File: config.mk
export PLATFORM = ihp-sg13g2
export DESIGN_NAME = rom_dl_sequencer
export DESIGN_NICKNAME = d
export VERILOG_FILES = /design/src/rtl/rom_dl_sequencer.sv
export SDC_FILE = /design/constraint.sdc
export NUM_CORES = 1
export LEC_CHECK = 0
export BUFFER_PORTS_ARGS = -buffer_cell sg13g2_buf_2
export CAP_MARGIN = 25
export CORE_ASPECT_RATIO = 1.4
export CORE_UTILIZATION = 48
export DETAILED_ROUTE_END_ITERATION = 16
export GPL_ROUTABILITY_DRIVEN = 0
export PLACE_DENSITY = 0.88
export SLEW_MARGIN = 10
export SYNTH_ARGS = -nofsm -noshare
export SYNTH_HDL_FRONTEND = slang
export SYNTH_SLANG_ARGS = --single-unit
File: constraint.sdc
create_clock -name clk_sys -period 1.1 [get_ports clk_sys]
set_clock_uncertainty 0.05 [all_clocks]
set_input_delay 0.22 -clock clk_sys [delete_from_list [all_inputs] [get_ports clk_sys]]
set_output_delay 0.22 -clock clk_sys [all_outputs]
set_load 0.05 [all_outputs]
File: src/rtl/rom_dl_sequencer.sv
// ROM download sequencer: routes ioctl bytes to SDRAM port1/port2 (toggle handshake) or the BG loader.
// Optional ack watchdog enabled by defining DL_TIMEOUT_EN.
module rom_dl_sequencer #(
  parameter logic [24:0] SP_BASE  = 25'h12000,
  parameter logic [24:0] BG_BASE  = 25'h32000,
  parameter logic [24:0] ROM_END  = 25'h3A000,
  parameter int          RST_HOLD = 16,
  parameter int          TIMEOUT  = 1024
) (
  input  logic        clk_sys,
  input  logic        reset_n,
  input  logic        ioctl_download,
  input  logic        ioctl_wr,
  input  logic [24:0] ioctl_addr,
  input  logic [7:0]  ioctl_dout,
  output logic        ioctl_wait,
  output logic        port1_req,
  input  logic        port1_ack,
  output logic [22:0] port1_a,
  output logic [1:0]  port1_ds,
  output logic [15:0] port1_d,
  output logic        port2_req,
  input  logic        port2_ack,
  output logic [22:0] port2_a,
  output logic [1:0]  port2_ds,
  output logic [15:0] port2_d,
  output logic [24:0] dl_addr,
  output logic        dl_wr,
  output logic [7:0]  dl_data,
  output logic        rom_loaded,
  output logic        core_reset,
  output logic        dl_error
);

  localparam logic [1:0] IDLE     = 2'd0;
  localparam logic [1:0] ISSUE    = 2'd1;
  localparam logic [1:0] WAIT_ACK = 2'd2;

  localparam logic [1:0] R_P1   = 2'd0;
  localparam logic [1:0] R_P2   = 2'd1;
  localparam logic [1:0] R_BG   = 2'd2;
  localparam logic [1:0] R_DROP = 2'd3;

  logic [1:0]  state;
  logic [1:0]  region;
  logic [24:0] buf_addr;
  logic [7:0]  buf_data;
  logic [24:0] sp_off;
  logic [24:0] bg_off;
  logic        ack_match;
  logic        dl_prev;
  logic        load_pending;
  logic [15:0] hold_cnt;

`ifdef DL_TIMEOUT_EN
  logic [15:0] to_cnt;
`else
  assign dl_error = 1'b0;
`endif

  function automatic logic [1:0] classify(input logic [24:0] a);
    if (a < SP_BASE)      return R_P1;
    else if (a < BG_BASE) return R_P2;
    else if (a < ROM_END) return R_BG;
    else                  return R_DROP;
  endfunction

  // Offsets wrap in 25 bits; each is only consumed inside its own region.
  assign sp_off     = buf_addr - SP_BASE;
  assign bg_off     = buf_addr - BG_BASE;
  assign ack_match  = (region == R_P1) ? (port1_ack == port1_req) : (port2_ack == port2_req);
  assign ioctl_wait = (state != IDLE);
  assign core_reset = !rom_loaded || ioctl_download || (hold_cnt != 16'd0);

  always_ff @(posedge clk_sys or negedge reset_n) begin
    if (!reset_n) begin
      state        <= IDLE;
      region       <= R_DROP;
      buf_addr     <= '0;
      buf_data     <= '0;
      port1_req    <= 1'b0;
      port1_a      <= '0;
      port1_ds     <= '0;
      port1_d      <= '0;
      port2_req    <= 1'b0;
      port2_a      <= '0;
      port2_ds     <= '0;
      port2_d      <= '0;
      dl_addr      <= '0;
      dl_wr        <= 1'b0;
      dl_data      <= '0;
      rom_loaded   <= 1'b0;
      dl_prev      <= 1'b0;
      load_pending <= 1'b0;
      hold_cnt     <= '0;
`ifdef DL_TIMEOUT_EN
      to_cnt       <= '0;
      dl_error     <= 1'b0;
`endif
    end else begin
      dl_wr   <= 1'b0;
      dl_prev <= ioctl_download;
      if (hold_cnt != 16'd0) hold_cnt <= hold_cnt - 16'd1;

      // Completion waits for the sequencer to drain so the last byte lands before the core restarts.
      if (!ioctl_download && dl_prev) begin
        load_pending <= 1'b1;
      end else if (ioctl_download) begin
        load_pending <= 1'b0;
      end else if (load_pending && state == IDLE) begin
        load_pending <= 1'b0;
        rom_loaded   <= 1'b1;
        hold_cnt     <= 16'(RST_HOLD);
      end

      case (state)
        IDLE: begin
          if (ioctl_wr && ioctl_download) begin
            buf_addr <= ioctl_addr;
            buf_data <= ioctl_dout;
            region   <= classify(ioctl_addr);
            state    <= ISSUE;
          end
        end
        ISSUE: begin
`ifdef DL_TIMEOUT_EN
          to_cnt <= '0;
`endif
          case (region)
            R_P1: begin
              port1_a   <= buf_addr[23:1];
              port1_ds  <= {buf_addr[0], ~buf_addr[0]};
              port1_d   <= {buf_data, buf_data};
              port1_req <= ~port1_req;
              state     <= WAIT_ACK;
            end
            R_P2: begin
              port2_a   <= {5'd0, sp_off[18:17], sp_off[14:0], sp_off[16]};
              port2_ds  <= {sp_off[15], ~sp_off[15]};
              port2_d   <= {buf_data, buf_data};
              port2_req <= ~port2_req;
              state     <= WAIT_ACK;
            end
            R_BG: begin
              dl_addr <= bg_off;
              dl_data <= buf_data;
              dl_wr   <= 1'b1;
              state   <= IDLE;
            end
            default: state <= IDLE;
          endcase
        end
        WAIT_ACK: begin
          if (ack_match) begin
            state <= IDLE;
`ifdef DL_TIMEOUT_EN
          end else if (to_cnt == 16'(TIMEOUT - 1)) begin
            state    <= IDLE;
            dl_error <= 1'b1;
          end else begin
            to_cnt <= to_cnt + 16'd1;
`endif
          end
        end
        default: state <= IDLE;
      endcase
    end
  end

endmodule
==> results of run 1 <==
[placed cells by master (no fill, tap or decap), types with 5 or more instances in the layout]
master,instances
a21oi_1,5
a21oi_2,5
a22oi_1,5
buf_1,44
buf_16,18
buf_2,171
buf_4,14
buf_8,52
dfrbpq_1,149
dlygate4sd3_1,28
inv_1,17
mux2_1,109
nand2_1,23
nand3_1,7
nor2_1,9
nor2_2,9
nor3_1,5
o21ai_1,36
tielo,6
xnor2_1,6
xor2_1,11
[repair_timing]
item | in CTS | in global routing
hold buffers | 27 | 1
resized for setup | 17 | 32
endpoints found under the setup margin | 61 | 95
setup buffers | 27 | 6
pin swaps | 6 | 20
endpoints found under the hold margin | 27 | 1
[routing by layer]
metal | global-route usage | part of all wire | routed length [um] | vias up
Metal5 | 0 | 0.0011 | 26 | -
Metal4 | 0.001950 | 0.027 | 668 | 3
Metal3 | 0.1198 | 0.37 | 9108 | 104
Metal2 | 0.2536 | 0.60 | 14890 | 2196
Metal1 | - | - | - | 2342
[power by group through the flow]
stage                     clock [mW]  combinational, mW  sequential [mW]
after floorplan                    0              0.722             8.62
after global placement             0               1.30             8.51
after detailed placement           0               1.38             8.55
after CTS                       6.21               1.48             8.50
after global routing            6.47               1.72             8.54
final                           6.17               1.61             8.51
[synthesized netlist by cell type (2+ instances only)]
| master | n | area share |
|---|---|---|
| nand3_1 | 7 | 0.0055 |
| dfrbpq_1 | 153 | 0.65 |
| nand3b_1 | 3 | 0.0033 |
| nand2_1 | 23 | 0.015 |
| nor4_1 | 5 | 0.0048 |
| nor3_1 | 6 | 0.0048 |
| a21o_1 | 2 | 0.0022 |
| nand2b_1 | 5 | 0.0040 |
| a21oi_1 | 10 | 0.0079 |
| nand4_1 | 2 | 0.0019 |
| or2_1 | 4 | 0.0032 |
| and2_1 | 2 | 0.0016 |
| xor2_1 | 11 | 0.014 |
| a22oi_1 | 5 | 0.0047 |
| nor2_1 | 18 | 0.011 |
| o21ai_1 | 36 | 0.029 |
| mux2_1 | 109 | 0.17 |
| buf_4 | 2 | 0.0025 |
| or4_1 | 3 | 0.0038 |
| nor2b_1 | 5 | 0.0040 |
| buf_2 | 7 | 0.0055 |
| buf_1 | 39 | 0.025 |
| inv_1 | 11 | 0.0052 |
| xnor2_1 | 6 | 0.0076 |
[stage by stage]
step	hold slack (ns)	cell area, sq um	power, mW	worst slack [ns]
after floorplan	0.2022	11500	9.345	-0.2983
after global placement	0.2204	13450	9.812	-0.03511
after detailed placement	0.2305	13450	9.932	-0.08867
after CTS	0.001694	15600	16.19	-0.3606
after global routing	0.004847	15810	16.73	-0.4611
final	0.01822	15810	16.28	-0.4059
[final timing paths]
check                      slack (ns)            from      endpoint
max                             -0.41     hold_cnt[0]    core_reset
min                              0.02  ioctl_addr[13]  buf_addr[13]
max reg2reg                     -0.22     hold_cnt[0]   hold_cnt[5]
min reg2reg                      0.24         dl_prev  load_pending
max in group asynchronous        0.54         reset_n   port1_d[14]
min in group asynchronous        0.03         reset_n    dl_data[5]
[critical path, cell delays in order (launching register included)]
cell and delay (ns):
dfrbpq_1 0.18, nor4_2 0.17, nand3_1 0.18, nor2_2 0.11
nand3b_1 0.10, buf_4 0.12
[state kept, by name, indices dropped and copies added (netlist names)]
register      count
port2_ds          2
load_pending      1
buf_data          8
port2_a          18
port2_req         1
rom_loaded        1
port1_a          23
dl_prev           1
port2_d           8
buf_addr         25
port1_req         1
region            2
state             2
dl_wr             1
hold_cnt         16
port1_ds          2
port1_d           8
dl_addr          25
dl_data           8
[final cells by class]
class | instances | area, sq um | share of cell area
clock buffers | 50 | 1511 | 0.09558
clock inverters | 7 | 38.10 | 0.002410
inverters | 11 | 61.69 | 0.003901
multi-input cells | 266 | 3593 | 0.2272
flip-flops and latches | 153 | 7503 | 0.4745
tie cells | 6 | 43.55 | 0.002754
repair buffers | 277 | 3063 | 0.1937
[cell families (layout without fill, tap and decap cells)]
| logic type | Yosys count | in the layout | synth area share |
|---|---|---|---|
| flops | 153 | 153 | 0.6550 |
| mux | 109 | 109 | 0.1728 |
| other cells | 1 | 6 | 0.0006342 |
| buf+inv | 59 | 345 | 0.03805 |
| xor+xnor | 17 | 17 | 0.02156 |
| simple gates | 86 | 86 | 0.06723 |
| compound gates | 54 | 54 | 0.04470 |
==> flow_summary_export.csv, run 1 <==
group,metric,value,unit
placed_design,port_buffers,154,
setup_path,path_class,"reg -> out",
outcome,violations,"max-fanout violations, negative setup slack",
clocking,insertion_delay,0.36,ns
global_route,grt_pass1_vias,4754,
global_route,grt_util_all_layers,0.09085,
timing,setup_violations,17,
clocking,cts-root-buf,"buf_8",
global_route,antenna_found_initial,0,
detailed_routing,drt-wirelength-per-cell,32.07,um
timing,fin_setup_tns,-3.275,ns
synthesis,yosys.cell_types.count,29,
final_layout,n_antenna_cell,0,
setup_path,r2r_cells,8,
floorplan,rows,47,
final_layout,final_cells,770,
placed_design,hpwl,18.38,mm
timing,fin_crit,1.506,ns
timing,drv_slew,0,
global_route,grt_pass1_wl,36.50,mm
detailed_routing,drcViolationCount,0,
synthesis,synth_area,11440,sq um
timing,worst_slew_pin_slew,0.2431,ns
clocking,clkTransAtPathRegs,0.03,ns
clocking,cts.sinks,153,
setup_path,crit_required,0.83,ns
floorplan,die_w,165.5,um
clocking,htreeDepth,5,
synthesis,synth-main-ff-cell,"dfrbpq_1",
worst_hold_path,hp-class,"in -> reg",
setup_path,crit_fanout,2,
timing,rsz0062_at_grt,"true",
power_and_ir_drop,pwr-share-clk,0.379,
setup_path,arrival,1.24,ns
timing,relSlewSlack,0.9031,
global_route,grt_max_degree,17,
synthesis,syn_area_per_cell,23.89,sq um
clocking,cts_buffers,49,
clocking,clockBufferDepth,3,
synthesis,yosysSeqAreaShare,0.6550,
timing,setup_ws,-0.4059,ns
clocking,cts_tree,"built",
setup_path,endpoint_kind,"output port",
placed_design,dp.cells,673,
detailed_routing,vias,4645,
setup_path,cp-start-kind,"register",
floorplan,design.die.area,36030,sq um
power_and_ir_drop,p_sw_frac,0.1842,
power_and_ir_drop,ir_worst_vdd,14.17,mV
detailed_routing,vias_per_cell,6.032,
power_and_ir_drop,p_leak,617.7,nW
floorplan,die_y,217.7,um
detailed_routing,wl,24.69,mm
timing,drv_fanout,1,
synthesis,ys_warn_count,1,
final_layout,num-fill-cells,953,
timing,max_freq,664.0,MHz
run,drv_cap,0,
final_layout,layout-drive-gt1-share,0.3636,
final_layout,fin_nets,803,
detailed_routing,dr.pass1.iters,4,
power_and_ir_drop,p_per_area,1030,nW/um^2
power_and_ir_drop,power_switching,2.998,mW
detailed_routing,drt_first_iter_violations,195,
floorplan,start_util,0.4952,
global_route,globalRoute.totalOverflow,0,
final_layout,post-route-util,0.6842,
timing,finalCritPeriodShare,1.369,
floorplan,boundaryPins,161,
final_layout,area_delta_synth_final,38.18,%
timing,hold_viol,0,
synthesis,synthCells,479,
floorplan,core_area,23110,sq um
power_and_ir_drop,power.internal,13.28,mW
synthesis,ys_seq_elements,153,
power_and_ir_drop,combPwrFrac,0.099,
detailed_routing,antenna_left,0,
worst_hold_path,hold_depth,2,
power_and_ir_drop,seq_power_share,0.523,
outcome,status,"complete, but fails checks",
floorplan,nWellTaps,0,
Note: power is estimated with default switching activity, not from simulation.
==> run 2: changes to the inputs <==
--- a/config.mk
+++ b/config.mk
@@ -8,10 +8,10 @@
 export BUFFER_PORTS_ARGS = -buffer_cell sg13g2_buf_2
 export CAP_MARGIN = 25
 export CORE_ASPECT_RATIO = 1.4
-export CORE_UTILIZATION = 48
+export CORE_UTILIZATION = 53
 export DETAILED_ROUTE_END_ITERATION = 16
 export GPL_ROUTABILITY_DRIVEN = 0
-export PLACE_DENSITY = 0.88
+export PLACE_DENSITY = 0.92
 export SLEW_MARGIN = 10
 export SYNTH_ARGS = -nofsm -noshare
 export SYNTH_HDL_FRONTEND = slang
==> constraint.sdc (replaced) <==
create_clock -name clk_sys -period 1.4 [get_ports clk_sys]
set_clock_uncertainty 0.05 [all_clocks]
set_input_delay 0.28 -clock clk_sys [delete_from_list [all_inputs] [get_ports clk_sys]]
set_output_delay 0.28 -clock clk_sys [all_outputs]
set_load 0.05 [all_outputs]
==> run 2 against run 1 <==
  * The flow still finishes with violations (max-fanout violations, negative setup slack)
  * Register-to-register slack improved by 0.03 ns
  * Critical path depth grew 1
  * Sequential share of layout area up 3.3 points
  * Setup slack improved by 0.20 ns
  * Non-clock buffer count decreased by 43
  * Die area shrank 7.7%
  * Hold slack improved by 0.016 ns
  * Power decreased by 22%
  * Clock power fell by 21%
  * Largest cell class unchanged
  * Highest routed layer is now Metal4
==> flow_summary_export.csv, run 2 (synthesis gave the netlist of run 1 again) <==
group,metric,value,unit
outcome,status,"complete, but fails checks",
outcome,violations,"max-fanout violations, negative setup slack",
setup_path,slowest_delay,0.22,ns
power_and_ir_drop,p_leak,529.5,nW
final_layout,area_delta_synth_final,29.21,%
detailed_routing,wl_metal3,9.158,mm
run,drv_cap,0,
detailed_routing,wl_metal4,740,um
setup_path,cp_num_buf_inv,2,
final_layout,n_antenna_cell,0,
detailed_routing,vias_per_cell,6.307,
global_route,antenna_found_initial,0,
timing,fin_setup_tns,-0.3965,ns
floorplan,boundaryPins,161,
setup_path,crit_fanout,5,
setup_path,cp-start-kind,"register",
floorplan,die_y,208.9,um
final_layout,fin_nets,760,
clocking,cts_buffers,49,
timing,fin_crit,1.611,ns
setup_path,crit_required,1.07,ns
final_layout,final_common_cell,"buf_2",
final_layout,final_area,14790,sq um
timing,finalCritPeriodShare,1.151,
clocking,cts.sinks,153,
timing,drv_fanout,1,
floorplan,start_util,0.5432,
placed_design,port_buffers,154,
clocking,insertion_delay,0.36,ns
detailed_routing,antenna_left,0,
detailed_routing,vias,4585,
timing,rsz0062_at_grt,"true",
clocking,htreeDepth,5,
setup_path,path_delay_family,"simple AND/OR/NAND/NOR gates",
floorplan,die_w,159.2,um
detailed_routing,top_layer,"Metal4",
floorplan,nWellTaps,0,
timing,drv_slew,0,
floorplan,design.die.area,33250,sq um
detailed_routing,drt_first_iter_violations,326,
clocking,clkTransAtPathRegs,0.03,ns
setup_path,critPathSlowestCell,"dfrbpq_1",
detailed_routing,wl_metal2,14.62,mm
placed_design,post-place-ws,0.07745,ns
clocking,cts_tree,"built",
detailed_routing,dr.pass1.iters,4,
final_layout,most-common-layout-cells,"buf_2 (175), dfrbpq_1 (145), mux2_1 (109), buf_1 (55), o21ai_1 (36)",
final_layout,top_regs,"buf_addr: 25 flops, dl_addr: 25 flops, port1_a: 23 flops",
setup_path,path_class,"reg -> out",
placed_design,hpwl,17.66,mm
timing,hold_viol,0,
detailed_routing,drcViolationCount,0,
global_route,grt_pass1_wl,36.54,mm
timing,worst_slew_pin_slew,0.2485,ns
timing,setup_violations,2,
power_and_ir_drop,ir_worst_vdd,20.46,mV
power_and_ir_drop,p_per_area,861.2,nW/um^2
detailed_routing,drt-wirelength-per-cell,33.72,um
clocking,cts-root-buf,"buf_8",
global_route,globalRoute.totalOverflow,0,
global_route,grt_pass1_vias,4683,
detailed_routing,wl,24.52,mm
timing,relSlewSlack,0.9009,
timing,max_freq,620.8,MHz
setup_path,endpoint_kind,"output port",
timing,setup_ws,-0.2107,ns
floorplan,core_area,21070,sq um
global_route,grt_max_degree,17,
setup_path,path_cells,"nor3_2, nand2_2, nor2_2, buf_1, nand3b_1, buf_8",
placed_design,post_dp_cell_area,12970,sq um
floorplan,rows,45,
worst_hold_path,hp-class,"in -> reg",
global_route,grt_util_all_layers,0.09793,
clocking,clockBufferDepth,3,
final_layout,layout-drive-gt1-share,0.3384,
setup_path,arrival,1.28,ns
## run 2: timing repair
| item | CTS | global route |
|---|---|---|
| endpoints found under the setup margin | 1 | 28 |
| pin swaps | 6 | 8 |
| hold endpoints to repair | 1 | 0 |
| hold buffers | 1 | 0 |
| cloned | 0 | 0 |
| setup buffers | 21 | 7 |
| resized for setup | 17 | 6 |
## run 2: worst register-to-register path: cells and delay by family (launching register included)
kind | cells | stage delay (ns)
AND/OR/NAND/NOR | 3 | 0.37
buffers and inverters | 11 | 0.73
AO/OA/AOI/OAI | 1 | 0.08
flip-flops | 1 | 0.22
## run 2: report_power, final
part           total [mW]  internal (mW)  switching, mW
registers            6.76           6.47          0.284
logic                1.09          0.448          0.642
clock network        4.89           3.41           1.48
total                12.7           10.3           2.41
## run 2: path summary, 6_finish.rpt
kind	from	endpoint	slack (ns)	depth (start not counted)
min	ioctl_addr[0]	buf_addr[0]	0.03	3
min in group asynchronous	reset_n	state[1]	0.25	2
max reg2reg	hold_cnt[14]	hold_cnt[4]	-0.19	15
min reg2reg	dl_prev	load_pending	0.23	2
max in group asynchronous	reset_n	port2_ds[0]	0.64	3
max	hold_cnt[14]	core_reset	-0.21	6
## run 2: layer usage
metal,track usage,vias up
Metal5,0,-
Metal4,0.003085,0
Metal3,0.1259,106
Metal2,0.2818,2226
Metal1,-,2253
## run 2: final cells by class
class / count / area (sq um)
repair buffers: 234 / 2072
clock buffers: 50 / 1511
tie cells: 6 / 43.55
inverters: 11 / 59.88
flip-flops and latches: 153 / 7510
clock inverters: 7 / 38.10
fillers: 849 / 6280
multi-input cells: 266 / 3551
## run 2: metrics by stage
step | total power [mW] | cells | utilization | hold slack (ns)
2_1_floorplan | 7.340 | 484 | - | 0.2110
3_3_place_gp | 7.624 | 647 | 0.6159 | 0.2180
3_5_place_dp | 7.705 | 647 | 0.6159 | 0.2225
4_1_cts | 12.66 | 726 | 0.7007 | 0.02438
5_1_grt | 13.08 | 727 | 0.7019 | 0.008742
6_report | 12.73 | 727 | 0.7019 | 0.03444
==> run 3: changes to the inputs <==
--- a/config.mk
+++ b/config.mk
@@ -5,6 +5,7 @@
 export SDC_FILE = /design/constraint.sdc
 export NUM_CORES = 1
 export LEC_CHECK = 0
+export ABC_AREA = 1
 export BUFFER_PORTS_ARGS = -buffer_cell sg13g2_buf_2
 export CAP_MARGIN = 25
 export CORE_ASPECT_RATIO = 1.4
==> run 3 against run 2 <==
  * The flow still finishes with violations (max-fanout violations, negative setup slack)
  * Flip-flop and latch count stayed put
  * Non-clock buffer count is 38 higher
  * Sequential share of layout area is 1.2 points lower
  * Core utilization is 1.9 points higher
  * Combinational power grew to 3.4 times the previous value
  * Highest routed layer unchanged
  * Via count is 17% higher
==> flow_summary_export.csv, run 3 <==
group,metric,value,unit
clocking,cts.sinks,153,
synthesis,yosysSeqAreaShare,0.6578,
power_and_ir_drop,power.internal,12.01,mW
detailed_routing,wl,26.43,mm
synthesis,yosys.cell_types.count,25,
timing,relSlewSlack,0.9011,
global_route,grt_pass1_vias,5537,
timing,hold_viol,0,
timing,fin_crit,2.053,ns
timing,whs,0.03185,ns
clocking,htreeDepth,5,
timing,setup_violations,16,
worst_hold_path,hp-class,"in -> reg",
power_and_ir_drop,combPwrFrac,0.226,
timing,fin_setup_tns,-3.647,ns
synthesis,syn_area_per_cell,18.29,sq um
global_route,globalRoute.totalOverflow,0,
final_layout,post-route-util,0.7213,
synthesis,ys_seq_elements,153,
global_route,antenna_found_initial,0,
timing,rsz0062_at_grt,"true",
global_route,grt_util_all_layers,0.1090,
clocking,clockBufferDepth,3,
final_layout,final_common_cell,"buf_2",
final_layout,fin_nets,939,
synthesis,synth.top_cells.by_area,"dfrbpq_1 (66%), a21oi_1 (5.7%), nor2_1 (5.1%)",
floorplan,start_util,0.5430,
worst_hold_path,hp-start,"ioctl_dout[4]",
setup_path,r2r-start,"hold_cnt[0]",
synthesis,ys_warn_count,1,
setup_path,r2r_slack,-0.26,ns
clocking,insertion_delay,0.36,ns
final_layout,n_antenna_cell,0,
timing,setup_ws,-0.6534,ns
power_and_ir_drop,p_leak,502.8,nW
clocking,cts_buffers,49,
final_layout,most-common-layout-cells,"buf_2 (171), dfrbpq_1 (151), buf_1 (92), nor2_1 (76), a21oi_1 (72)",
final_layout,layout-drive-gt1-share,0.2818,
detailed_routing,vias_per_cell,5.936,
timing,max_freq,487.0,MHz
synthesis,synth-main-ff-cell,"dfrbpq_1",
floorplan,die_w,158.9,um
clocking,clkTransAtPathRegs,0.02,ns
setup_path,path_class,"reg -> out",
global_route,grt_pass1_wl,40.40,mm
synthesis,synth_area,11390,sq um
power_and_ir_drop,seq_power_share,0.479,
timing,drv_slew,0,
floorplan,die_y,208.5,um
synthesis,synthTopCellsByCount,"dfrbpq_1 (153), nor2_1 (80), a21oi_1 (72), nand2_1 (71), inv_1 (62)",
power_and_ir_drop,p_per_area,1098,nW/um^2
detailed_routing,drt-wirelength-per-cell,29.21,um
run,drv_cap,0,
detailed_routing,drt_first_iter_violations,383,
final_layout,top_regs,"buf_addr: 25 flops, dl_addr: 25 flops, port1_a: 23 flops",
synthesis,synth.top_cell.area_share,0.6578,
placed_design,port_buffers,154,
timing,worst_slew_pin_slew,0.2480,ns
power_and_ir_drop,pwr-share-clk,0.294,
detailed_routing,antenna_left,0,
setup_path,crit_fanout,2,
worst_hold_path,hold_depth,3,
power_and_ir_drop,finalPower,16.62,mW
floorplan,design.die.area,33130,sq um
setup_path,arrival,1.72,ns
power_and_ir_drop,p_sw_frac,0.2776,
placed_design,hpwl,18.26,mm
clocking,cts_tree,"built",
final_layout,area_delta_synth_final,32.83,%
floorplan,core_area,20980,sq um
setup_path,endpoint_kind,"output port",
setup_path,r2r_cells,14,
synthesis,yosysMostFrequentCell,"dfrbpq_1",
detailed_routing,dr.pass1.iters,4,
setup_path,cp-start-kind,"register",
timing,drv_fanout,1,
outcome,status,"complete, but fails checks",
power_and_ir_drop,ir_worst_vdd,23.97,mV
detailed_routing,vias,5372,
floorplan,rows,45,
synthesis,synthCells,623,
setup_path,worstReg2RegEnd,"hold_cnt[1]",
power_and_ir_drop,power_switching,4.613,mW
worst_hold_path,holdPathEnd,"buf_data[4]",
synthesis,synth_top_area_cell,"dfrbpq_1",
outcome,violations,"max-fanout violations, negative setup slack",
global_route,grt_max_degree,17,
floorplan,boundaryPins,161,
setup_path,crit_required,1.07,ns
floorplan,nWellTaps,0,
timing,finalCritPeriodShare,1.467,
clocking,cts-root-buf,"buf_8",
detailed_routing,drcViolationCount,0,
-- run 3: timing repair --
action / CTS / global route
hold buffers: 1 / 0
pin swaps: 8 / 9
gates resized for setup: 16 / 21
setup buffers: 47 / 9
hold endpoints to repair: 1 / 0
setup endpoints to repair: 17 / 44
-- run 3: area by class of cell --
cell class / instances / area, sq um
repair buffers: 272 / 2419
inverters: 62 / 337.5
fillers: 844 / 5848
clock inverters: 7 / 38.10
flip-flops and latches: 153 / 7499
multi-input cells: 356 / 3295
clock buffers: 49 / 1504
tie cells: 6 / 43.55
-- run 3: how the worst max path moves through the flow --
stage / end / depth (start not counted) / from
after floorplan: core_reset / 9 / hold_cnt[0]
after global placement: core_reset / 9 / hold_cnt[0]
after detailed placement: core_reset / 9 / hold_cnt[1]
after CTS: core_reset / 9 / hold_cnt[0]
after global routing: core_reset / 11 / hold_cnt[0]
final: core_reset / 11 / hold_cnt[0]
-- run 3: critical path: stages (launching register included) --
cell,delay (ns)
dfrbpq_2,0.18
nor2_2,0.06
nand4_1,0.17
nor3_2,0.11
nand4_1,0.13
buf_1,0.11
nor3_2,0.09
nand4_1,0.11
buf_2,0.11
nor2_2,0.07
nand3_1,0.10
buf_4,0.13
-- run 3: layer usage --
metal,part of all wire,wire length [um],global-route usage
Metal5,0,0,0
Metal4,0.060,1592,0.008567
Metal3,0.39,10370,0.1483
Metal2,0.55,14470,0.3020
-- run 3: metrics by stage --
stage | std cells | worst slack [ns] | instance area, sq um
after floorplan | 628 | -0.6428 | 11430
after global placement | 826 | -0.1156 | 13220
after detailed placement | 826 | -0.2278 | 13220
after CTS | 925 | -0.6517 | 15170
after global routing | 905 | -0.7535 | 15140
final | 905 | -0.6534 | 15140
-- run 3: cells by family (layout without fill, tap and decap cells) --
group	count (synthesis)	in the layout	share of synthesized area
xor gates and xnor gates	19	19	0.02420
DFF	153	153	0.6578
other	1	6	0.0006369
AOI/OAI and AO/OA	138	138	0.1113
and+or+nand+nor	193	193	0.1330
muxes	6	6	0.009554
buffers and inverters	113	390	0.06354
-- run 3: power groups by stage --
stage	Sequential [mW]	Combinational (mW)	Clock, mW
floorplan	9.13	1.14	0
global placement	7.93	3.45	0
detailed placement	7.96	3.56	0
CTS	7.95	3.70	4.89
global route	8.05	4.01	5.11
finish	7.97	3.76	4.89
